**src/rtl/result_emitter.sv**
```systemverilog
// result_emitter
//   Producer side of the result/capture-strobe interface feeding the display
//   block. A valid pulse latches four 2x2 result words; they are then emitted
//   in order 00, 01, 10, 11 on a shared bus, each framed by its own capture
//   strobe (setup cycle, STROBE_CYCLES strobe cycles, hold cycle).
//
//   Optional feature: define RESULT_SATURATE_EN to clamp oversized results
//   to the bus maximum instead of truncating them.
//
// Ports
//   clk            system clock, rising edge
//   rst            asynchronous reset, active-high
//   valid          array done pulse, r00..r11 valid in the same cycle
//   r00..r11       result words (row, col), IN_W bits unsigned
//   out            emitted data bus, OUT_W bits
//   c00..c11       capture strobes, one per result position
//   busy           high while a sequence is in progress
//   finished       one-cycle pulse after the fourth element completes
module result_emitter #(
    parameter int unsigned IN_W          = 16,
    parameter int unsigned OUT_W         = 8,
    parameter int unsigned STROBE_CYCLES = 2
) (
    input  logic             clk,
    input  logic             rst,
    input  logic             valid,
    input  logic [IN_W-1:0]  r00,
    input  logic [IN_W-1:0]  r01,
    input  logic [IN_W-1:0]  r10,
    input  logic [IN_W-1:0]  r11,
    output logic [OUT_W-1:0] out,
    output logic             c00,
    output logic             c01,
    output logic             c10,
    output logic             c11,
    output logic             busy,
    output logic             finished
);

    localparam int unsigned CNT_W = (STROBE_CYCLES > 1) ? $clog2(STROBE_CYCLES) : 1;
    localparam int unsigned WIDE  = (IN_W > OUT_W) ? IN_W : OUT_W;

    typedef enum logic [2:0] {
        IDLE   = 3'd0,
        SETUP  = 3'd1,
        STROBE = 3'd2,
        HOLD   = 3'd3,
        DONE   = 3'd4
    } state_t;

    state_t              state_q, state_d;
    logic [1:0]          idx_q, idx_d;
    logic [CNT_W-1:0]    cnt_q, cnt_d;
    logic [OUT_W-1:0]    out_q, out_d;
    logic [3:0]          strb_q, strb_d;
    logic                busy_q, busy_d;
    logic                fin_q, fin_d;
    logic                load;
    logic [IN_W-1:0]     res_q [4];

    // Map an IN_W result onto the OUT_W bus (clamp or wrap).
    function automatic logic [OUT_W-1:0] conv(input logic [IN_W-1:0] x);
`ifdef RESULT_SATURATE_EN
        logic [WIDE-1:0] sat_max;
        sat_max = WIDE'({OUT_W{1'b1}});
        if (WIDE'(x) > sat_max) begin
            return {OUT_W{1'b1}};
        end
        return OUT_W'(x);
`else
        return OUT_W'(x);
`endif
    endfunction

    // Next-state and next-output logic.
    always_comb begin
        state_d = state_q;
        idx_d   = idx_q;
        cnt_d   = cnt_q;
        out_d   = out_q;
        strb_d  = '0;
        busy_d  = busy_q;
        fin_d   = 1'b0;
        load    = 1'b0;

        case (state_q)
            IDLE: begin
                if (valid) begin
                    load    = 1'b1;
                    idx_d   = 2'd0;
                    out_d   = conv(r00);
                    busy_d  = 1'b1;
                    state_d = SETUP;
                end
            end
            SETUP: begin
                strb_d  = 4'b0001 << idx_q;
                cnt_d   = '0;
                state_d = STROBE;
            end
            STROBE: begin
                if (cnt_q == CNT_W'(STROBE_CYCLES - 1)) begin
                    state_d = HOLD;
                end else begin
                    cnt_d  = cnt_q + CNT_W'(1);
                    strb_d = strb_q;
                end
            end
            HOLD: begin
                if (idx_q == 2'd3) begin
                    fin_d   = 1'b1;
                    state_d = DONE;
                end else begin
                    // Next word goes on the bus now so it is stable through SETUP.
                    idx_d   = idx_q + 2'd1;
                    out_d   = conv(res_q[idx_q + 2'd1]);
                    state_d = SETUP;
                end
            end
            DONE: begin
                busy_d  = 1'b0;
                state_d = IDLE;
            end
            default: begin
                busy_d  = 1'b0;
                state_d = IDLE;
            end
        endcase
    end

    // State, output and result registers.
    always_ff @(posedge clk or posedge rst) begin
        if (rst) begin
            state_q <= IDLE;
            idx_q   <= '0;
            cnt_q   <= '0;
            out_q   <= '0;
            strb_q  <= '0;
            busy_q  <= 1'b0;
            fin_q   <= 1'b0;
            for (int i = 0; i < 4; i++) begin
                res_q[i] <= '0;
            end
        end else begin
            state_q <= state_d;
            idx_q   <= idx_d;
            cnt_q   <= cnt_d;
            out_q   <= out_d;
            strb_q  <= strb_d;
            busy_q  <= busy_d;
            fin_q   <= fin_d;
            if (load) begin
                res_q[0] <= r00;
                res_q[1] <= r01;
                res_q[2] <= r10;
                res_q[3] <= r11;
            end
        end
    end

    assign out      = out_q;
    assign c00      = strb_q[0];
    assign c01      = strb_q[1];
    assign c10      = strb_q[2];
    assign c11      = strb_q[3];
    assign busy     = busy_q;
    assign finished = fin_q;

endmodule

```
**config.mk**
```make
export PLATFORM = ihp-sg13g2
export DESIGN_NAME = result_emitter
export DESIGN_NICKNAME = d
export VERILOG_FILES = /design/src/rtl/result_emitter.sv
export SDC_FILE = /design/constraint.sdc
export NUM_CORES = 1
export LEC_CHECK = 0
export ABC_AREA = 1
export CAP_MARGIN = 0
export CORE_ASPECT_RATIO = 1.5
export CORE_MARGIN = 20
export CORE_UTILIZATION = 30
export DETAILED_ROUTE_END_ITERATION = 7
export DONT_BUFFER_PORTS = 1
export MAX_ROUTING_LAYER = Metal4
export PLACE_DENSITY = 0.45
export SLEW_MARGIN = 20
export SYNTH_ARGS = -nofsm -noshare
export SYNTH_HDL_FRONTEND = slang
export SYNTH_SLANG_ARGS = --single-unit
```
**constraint.sdc**
```tcl
create_clock -name clk -period 1.5 [get_ports clk]
set_input_delay 0.075 -clock clk [delete_from_list [all_inputs] [get_ports clk]]
set_output_delay 0.075 -clock clk [all_outputs]
set_load 0.005 [all_outputs]
```
==> flow_summary.ini, run 1 <==
[pwr]
cellPowerDensity_nw_per_um2 = 1080
p_clk_share_pct = 15.1
swShare_pct = 25.7
peakVddDrop_v = 0.00560
pwr-share-comb_pct = 25.8
power_frac_seq_pct = 59.1
p_sw_w = 0.00134
internal_power_w = 0.00388
leakagePower_nw = 606

[setup_path]
crit_arrival_ns = 1.28
crit_fanout = 8
slowest_delay_ns = 0.23
crit_type = flip-flop to flip-flop
cp_top_family = simple AND/OR/NAND/NOR gates
cp.required_ns = 1.56
critical_path.startpoint_type = flip-flop
crit_path_cell_trace = nor2_2 -> nand3_1 -> buf_2 -> buf_2 -> a21oi_1 -> nand2_1 -> nand2_1
slowest_stage = dfrbpq_1
path_buf_inv = 2
crit_path_end_kind = flip-flop

[clocking]
insertion_delay_ns = 0.18
cts_num_sinks = 52
cts_setup_buffers = 0
cts_buffer_depth = 2
clkTransAtPathRegs_ns = 0.03
cts_max_level = 3
root_buffer = buf_8
cts_tree = done
cts_made_buffers = 9

[synthesis]
yosysSeqAreaShare_pct = 57.7
synth_area_um2 = 4410
synth.avg_cell_area_um2 = 18.2
syn-num-nets = 309
syn_inst = 242
ys.flop_type = dfrbpq_1
synth-seq-cells = 52
ys_warn_count = 1
synth_cell_types = 16

[route]
ant_nets = 0
wl_um = 8770
wl_per_cell_um = 31.5
drt_pass1_iterations = 4
via_per_inst = 5.77
routed-via-count = 1603
first_iter_violations = 44
drc_errors = 0

[timing]
setup_viol = 0
drv_fanout = 0
clock_skew_ns = 0.00359
final.setup.tns_ns = 0
worst_hold_slack_ns = 0.0140
fin_crit_ns = 1.22
tightest_slew_ns = 0.330
finalHoldViolations = 0
rsz0062_at_grt = no
slew_headroom_pct = 86.8
final_max_slew_viol_count = 0
fin_crit_sh_pct = 81.5
fmax_mhz = 818

[cells_and_area]
nNetsFinal = 343
final_layout_size_suffix_gt1_share_pct = 7.91
multi_input_area_um2 = 1650
antenna_cells = 0
final_core_util_pct = 33.9
regArea_um2 = 2550
stdcell_area_um2 = 4810
syn2layout_area_growth_pct = 8.96
nFillCells = 946

[place]
gp_congestion = 0.611
placed_area_um2 = 4530
port-buffer-count = 0
hpwl_um = 7000

[global_routing]
grt_max_degree = 9
antenna_found_initial = 0
track_usage_pct = 6.83
grt_pass1_vias = 1805
grt_pass1_wl_um = 13400
overflow = 0

[floorplanning]
num_rows = 38
die_x_um = 139
core_area_um2 = 14200
initial_core_util_pct = 31.1
n_tap_cell = 0
fp.dieArea_um2 = 26200
die_h_um = 189
pin_count = 81

[job]
maxCapViolations = 0

[hold_path]
holdCritPathClass = input pin to flip-flop

[outcome]
status = complete, no violations
## layer usage
layer   GRT usage (%)  routed length (µm)
Metal2           13.4                5210
Metal3           7.05                3550
Metal4              0                  13
Metal5              -                   0
## final cells by class
class	count	share of cell area (%)
multi-input combinational	165	34.4
inverter	15	1.70
clock buffer	9	4.41
timing repair buffer	33	6.07
sequential	52	53.0
clock inverter	4	0.453
## synthesized netlist by cell type (3+ instances only)
master    count  area [µm²]
a21oi_1      16         145
buf_4         8         116
dfrbpq_1     52        2550
inv_1        15        81.6
mux2_1       31         562
nand2_1      63         457
nand3_1      14         127
nor2_1       16         116
nor2_2        3        32.7
nor2b_1       7        63.5
o21ai_1       8        72.6
## sequential cells by signal, indices dropped and copies added, names as in the netlist
| name | count |
|---|---|
| busy | 1 |
| res_q | 32 |
| idx_q | 2 |
| out | 8 |
| finished | 1 |
| strb_q | 4 |
| state_q | 3 |
| cnt_q | 1 |
## cell families (layout without fill, tap and decap cells)
family,after synthesis,count (layout),synth area share (%)
AO/OA/AOI/OAI,26,26,5.59
buffers and inverters,25,61,4.81
flip-flops,52,52,57.7
multiplexers,31,31,12.7
AND/OR/NAND/NOR,108,108,19.2
## power groups by stage
stage | Sequential [W] | Combinational [W] | Clock, W
2_1_floorplan | 0.00299 | 0.00109 | 0
3_3_place_gp | 0.00313 | 0.00135 | 0
3_5_place_dp | 0.00312 | 0.00136 | 0
4_1_cts | 0.00311 | 0.00137 | 0.000823
5_1_grt | 0.00315 | 0.00154 | 0.000870
6_report | 0.00308 | 0.00135 | 0.000790
## metrics by stage
step                      power, W  instances  setup WS [ns]
final                      0.00522        278          0.277
after global routing       0.00556        278          0.156
after CTS                  0.00531        275          0.249
after detailed placement   0.00448        262          0.265
after global placement     0.00448        262          0.288
after floorplan            0.00408        242          0.307
## worst register-to-register path, stage by stage, from the launching register on
cell      delay, ns
dfrbpq_1       0.23
nor2_2         0.09
nand3_1        0.20
buf_2          0.18
buf_2          0.15
a21oi_1        0.10
nand2_1        0.10
nand2_1        0.05
## path summary, 6_finish.rpt
check	cells after the start	start	to	slack, ns
max in group asynchronous	2	rst	out[7]	1.01
setup reg to reg	7	state_q[1]	out[5]	0.28
setup / recovery	7	state_q[1]	out[5]	0.28
min in group asynchronous	1	rst	res_q[37]	0.18
hold / removal	2	r00[7]	res_q[55]	0.01
hold reg to reg	2	res_q[55]	res_q[55]	0.29
## repair_timing
action                                 4_1_cts  5_1_grt
setup endpoints to repair                    0        0
endpoints found under the hold margin        0        3
gates resized for setup                      0        0
hold buffers                                 0        3
## cells in the final DEF, fill, tap and decap left out, types with 3 or more instances in the layout
| cell type | count |
|---|---|
| nor2b_1 | 7 |
| nor2_2 | 3 |
| nor2_1 | 16 |
| nand2_1 | 63 |
| inv_1 | 19 |
| buf_1 | 24 |
| dfrbpq_1 | 52 |
| nand3_1 | 14 |
| buf_8 | 10 |
| dlygate4sd3_1 | 3 |
| buf_2 | 5 |
| a21oi_1 | 16 |
| mux2_1 | 31 |
| o21ai_1 | 8 |
(Power assumes the default switching activity.)
==> run 2, diff against run 1 <==
==> constraint.sdc (replaced) <==
create_clock -name clk -period 1.3 [get_ports clk]
set_input_delay 0.065 -clock clk [delete_from_list [all_inputs] [get_ports clk]]
set_output_delay 0.065 -clock clk [all_outputs]
set_load 0.005 [all_outputs]
==> run 2 against run 1 <==
Net effect: fmax rose by 6.4%; non-clock buffer count rose by 14; power rose by 16%; critical path depth fell by 2; final cell count rose by 5.0%; clock power rose by 16%; wire length rose by 2.3%; combinational power rose by 19%; largest power group unchanged.
==> flow_summary.ini, run 2 (synthesized netlist as in run 1, its figures left out) <==
[timing]
fin_crit_sh_pct = 88.4
rsz0062_at_grt = no
finalHoldViolations = 0
tightest_slew_ns = 0.269
final.setup.tns_ns = 0
fin_crit_ns = 1.15
drv_fanout = 0
worst_hold_slack_ns = 0.0134
fmax_mhz = 870
setup_viol = 0
final_max_slew_viol_count = 0
slew_headroom_pct = 89.3
clock_skew_ns = 0.00276

[setup_path]
slowest_stage = dfrbpq_1
crit_arrival_ns = 1.21
critical_path.startpoint_type = flip-flop
cp_top_family = buffers and inverters
slowest_delay_ns = 0.23
crit_type = flip-flop to flip-flop
cp.required_ns = 1.36
crit_path_cell_trace = nor2_2 -> nand3_1 -> buf_2 -> buf_1 -> mux2_1
crit_fanout = 8
crit_path_end_kind = flip-flop
path_buf_inv = 2

[pwr]
pwr-share-comb_pct = 26.3
peakVddDrop_v = 0.00991
finalPower_w = 0.00607
p_clk_share_pct = 15.1
cellPowerDensity_nw_per_um2 = 1210
internal_power_w = 0.00450
p_sw_w = 0.00157
power_frac_seq_pct = 58.6
swShare_pct = 25.9
leakagePower_nw = 599

[floorplanning]
die_h_um = 189
num_rows = 38
core_area_um2 = 14200
die_x_um = 139
initial_core_util_pct = 31.1
n_tap_cell = 0
pin_count = 81
fp.dieArea_um2 = 26200

[cells_and_area]
nFillCells = 924
final_common_cell = nand2_1
final_layout_size_suffix_gt1_share_pct = 7.53
nNetsFinal = 357
final_core_util_pct = 35.2
regMostFlops = res_q
syn2layout_area_growth_pct = 13.2
antenna_cells = 0
largest_register_ffs = 32
mostFrequentLayoutCells = nand2_1 (63), dfrbpq_1 (52), mux2_1 (31)

[global_routing]
grt_max_degree = 9
grt-busiest-layer = Metal2
grt_pass1_wl_um = 13400
overflow = 0
metal4_usage_pct = 0
track_usage_pct = 6.86
antenna_found_initial = 0
use_metal3_pct = 7.16
grt_pass1_vias = 1833
grtUsagemetal2_pct = 13.3

[clocking]
cts_setup_buffers = 0
cts_buffer_depth = 2
root_buffer = buf_8
cts_num_sinks = 52
cts_made_buffers = 9
clkTransAtPathRegs_ns = 0.03
cts_tree = done
insertion_delay_ns = 0.18
cts_max_level = 3

[route]
wl_um = 8970
routed-via-count = 1721
wl_per_cell_um = 30.7
first_iter_violations = 62
ant_nets = 0
drc_errors = 0
drt_pass1_iterations = 4
via_per_inst = 5.89

[place]
gp_congestion = 0.611
port-buffer-count = 0
hpwl_um = 7040

[hold_path]
holdCritPathClass = input pin to flip-flop

[outcome]
status = complete, no violations

[job]
maxCapViolations = 0
[run 2: cell count changes in the layout (fill, tap and decap cells not counted), sizes merged]
cell	delta
dlygate4sd3	+11
buf	+3
[run 2: final cells by class]
| class | count | area [µm²] | area share, % |
|---|---|---|---|
| sequential | 52 | 2550 | 51.0 |
| multi-input combinational | 165 | 1650 | 33.1 |
| timing repair buffer | 47 | 477 | 9.55 |
| clock buffer | 9 | 212 | 4.25 |
| inverter | 15 | 83.5 | 1.67 |
| clock inverter | 4 | 21.8 | 0.436 |
[run 2: power by group through the flow]
| stage | Sequential (W) | Clock, W | Combinational (W) |
|---|---|---|---|
| final | 0.00356 | 0.000914 | 0.00160 |
| after global routing | 0.00364 | 0.000991 | 0.00182 |
| after CTS | 0.00359 | 0.000933 | 0.00159 |
| after detailed placement | 0.00361 | 0 | 0.00158 |
| after global placement | 0.00360 | 0 | 0.00158 |
| after floorplan | 0.00345 | 0 | 0.00126 |
[run 2: metrics by stage]
step                setup WS [ns]  instances  area [µm²]
finish                      0.151        292        5000
global route               0.0433        292        5000
CTS                         0.107        279        4780
detailed placement          0.119        265        4530
global placement            0.124        265        4530
floorplan                   0.117        242        4410
[run 2: routing by layer]
metal | wire, µm | vias up
Metal5 | 0 | -
Metal2 | 5280 | 778
Metal4 | 17 | 0
Metal1 | - | 933
Metal3 | 3660 | 10
[run 2: worst paths after layout]
path / start / endpoint / slack [ns] / cells after the start
worst max-delay path: state_q[1] / res_q[50] / 0.15 / 5
worst min-delay path: r01[5] / res_q[37] / 0.01 / 1
worst max register to register: state_q[1] / res_q[50] / 0.15 / 5
worst min register to register: res_q[55] / res_q[55] / 0.30 / 2
max in group asynchronous: rst / res_q[49] / 0.74 / 3
min in group asynchronous: rst / res_q[21] / 0.19 / 1
[run 2: what timing repair did]
item,in CTS,in global routing
hold buffers,1,13
gates resized for setup,0,1
endpoints found under the hold margin,1,13
endpoints found under the setup margin,0,1
==> run 3, diff against run 2 <==
--- a/config.mk
+++ b/config.mk
@@ -10,6 +10,8 @@
 export CORE_ASPECT_RATIO = 1.5
 export CORE_MARGIN = 20
 export CORE_UTILIZATION = 30
+export CTS_BUF_LIST = sg13g2_buf_16
+export CTS_CLUSTER_SIZE = 6
 export DETAILED_ROUTE_END_ITERATION = 7
 export DONT_BUFFER_PORTS = 1
 export MAX_ROUTING_LAYER = Metal4
==> run 3 against run 2 <==
Net effect: die area is the same; sequential cell count is the same; power grew 9.0%; clock-buffer cell count is the same; sequential share of layout area grew 0.34 points; register-to-register slack is essentially flat; global-route usage shrank 0.053 points; sequential power is essentially flat; setup slack lost 0.0039 ns; clock power grew 63%; largest power group unchanged.
==> flow_summary.ini, run 3 (synthesized netlist as in run 1, its figures left out) <==
[clocking]
cts_num_sinks = 52
cts_buffer_depth = 2
root_buffer = buf_16
cts_made_buffers = 9
cts_setup_buffers = 0
cts_max_level = 3
insertion_delay_ns = 0.16
clkTransAtPathRegs_ns = 0.02
cts_tree = done

[cells_and_area]
final_common_cell = nand2_1
largest_register_ffs = 32
stdcell_area_um2 = 4960
nFillCells = 928
final_layout_size_suffix_gt1_share_pct = 7.91
regMostFlops = res_q
syn2layout_area_growth_pct = 12.5
final_cells = 278
nNetsFinal = 343
final_core_util_pct = 35.0
antenna_cells = 0
mostFrequentLayoutCells = nand2_1 (63), dfrbpq_1 (52), mux2_1 (31)

[timing]
setup_viol = 0
drv_fanout = 0
fmax_mhz = 867
slew_headroom_pct = 88.9
tightest_slew_ns = 0.279
fin_crit_sh_pct = 88.7
fin_crit_ns = 1.15
rsz0062_at_grt = no
finalHoldViolations = 0
finalWorstSetupSlack_ns = 0.147
clock_skew_ns = 0.00265
final.setup.tns_ns = 0
final_max_slew_viol_count = 0

[setup_path]
crit_path_cell_trace = nor2_2 -> nand3_1 -> buf_2 -> buf_1 -> mux2_1
crit_path_end_kind = flip-flop
crit_fanout = 8
path_buf_inv = 2
cp.required_ns = 1.35
cp_top_family = buffers and inverters
slowest_delay_ns = 0.22
crit_arrival_ns = 1.20
crit_type = flip-flop to flip-flop
slowest_stage = dfrbpq_1
critical_path.startpoint_type = flip-flop

[global_routing]
grt_pass1_wl_um = 13400
antenna_found_initial = 0
track_usage_pct = 6.81
grt_pass1_vias = 1827
overflow = 0
grt_max_degree = 9

[route]
ant_nets = 0
via_per_inst = 6.13
drt_pass1_iterations = 4
first_iter_violations = 70
wl_per_cell_um = 31.6
wl_um = 8780
drc_errors = 0
routed-via-count = 1705

[floorplanning]
pin_count = 81
die_x_um = 139
num_rows = 38
fp.dieArea_um2 = 26200
initial_core_util_pct = 31.1
n_tap_cell = 0
die_h_um = 189
core_area_um2 = 14200

[place]
hpwl_um = 7040
port-buffer-count = 0
placed_area_um2 = 4530
gp_congestion = 0.611
post-place-ws_ns = 0.119
dp_cells = 265

[pwr]
cellPowerDensity_nw_per_um2 = 1330
peakVddDrop_v = 0.00753
leakagePower_nw = 601

[outcome]
status = complete, no violations

[job]
maxCapViolations = 0

[hold_path]
holdCritPathClass = input pin to flip-flop
-- run 3: cell count changes in the layout (fill, tap and decap cells not counted) --
cell,delta
buf_16,+9
buf_8,-9
dlygate4sd3_1,-14
-- run 3: cell type report --
class	instances	area (µm²)	area share, %
timing repair buffer	33	249	5.01
inverter	15	83.5	1.68
clock inverter	4	21.8	0.439
multi-input combinational	165	1650	33.3
clock buffer	9	408	8.22
sequential	52	2550	51.3
-- run 3: repair_timing --
item | 4_1_cts | 5_1_grt
hold buffers | 0 | 0
resized for setup | 0 | 1
endpoints found under the setup margin | 0 | 1
hold endpoints to repair | 0 | 0
-- run 3: routing by layer --
metal / GRT usage [%] / wire length (µm) / part of all wire [%]
Metal5: - / 0 / 0
Metal4: 0 / 76 / 0.87
Metal3: 6.89 / 3650 / 42
Metal2: 13.5 / 5060 / 58
-- run 3: path summary, 6_finish.rpt --
kind,from,endpoint,slack (ns),cells after the start
min,r00[7],res_q[55],0.02,2
min reg2reg,res_q[55],res_q[55],0.30,2
max in group asynchronous,rst,out[7],0.73,3
max,state_q[0],res_q[50],0.15,5
min in group asynchronous,rst,res_q[21],0.20,1
max reg2reg,state_q[0],res_q[50],0.15,5
-- run 3: where the power goes --
part | internal [W] | total [W] | switching [W]
Sequential | 0.00323 | 0.00356 | 0.000329
Clock | 0.00101 | 0.00149 | 0.000473
Combinational | 0.000734 | 0.00157 | 0.000836
Total | 0.00498 | 0.00662 | 0.00164
-- run 3: per-stage QoR --
step	power (W)	hold WS, ns
finish	0.00662	0.0211
global placement	0.00518	0.184
detailed placement	0.00518	0.188
global route	0.00700	0.00453
floorplan	0.00471	0.179
CTS	0.00669	0.00853
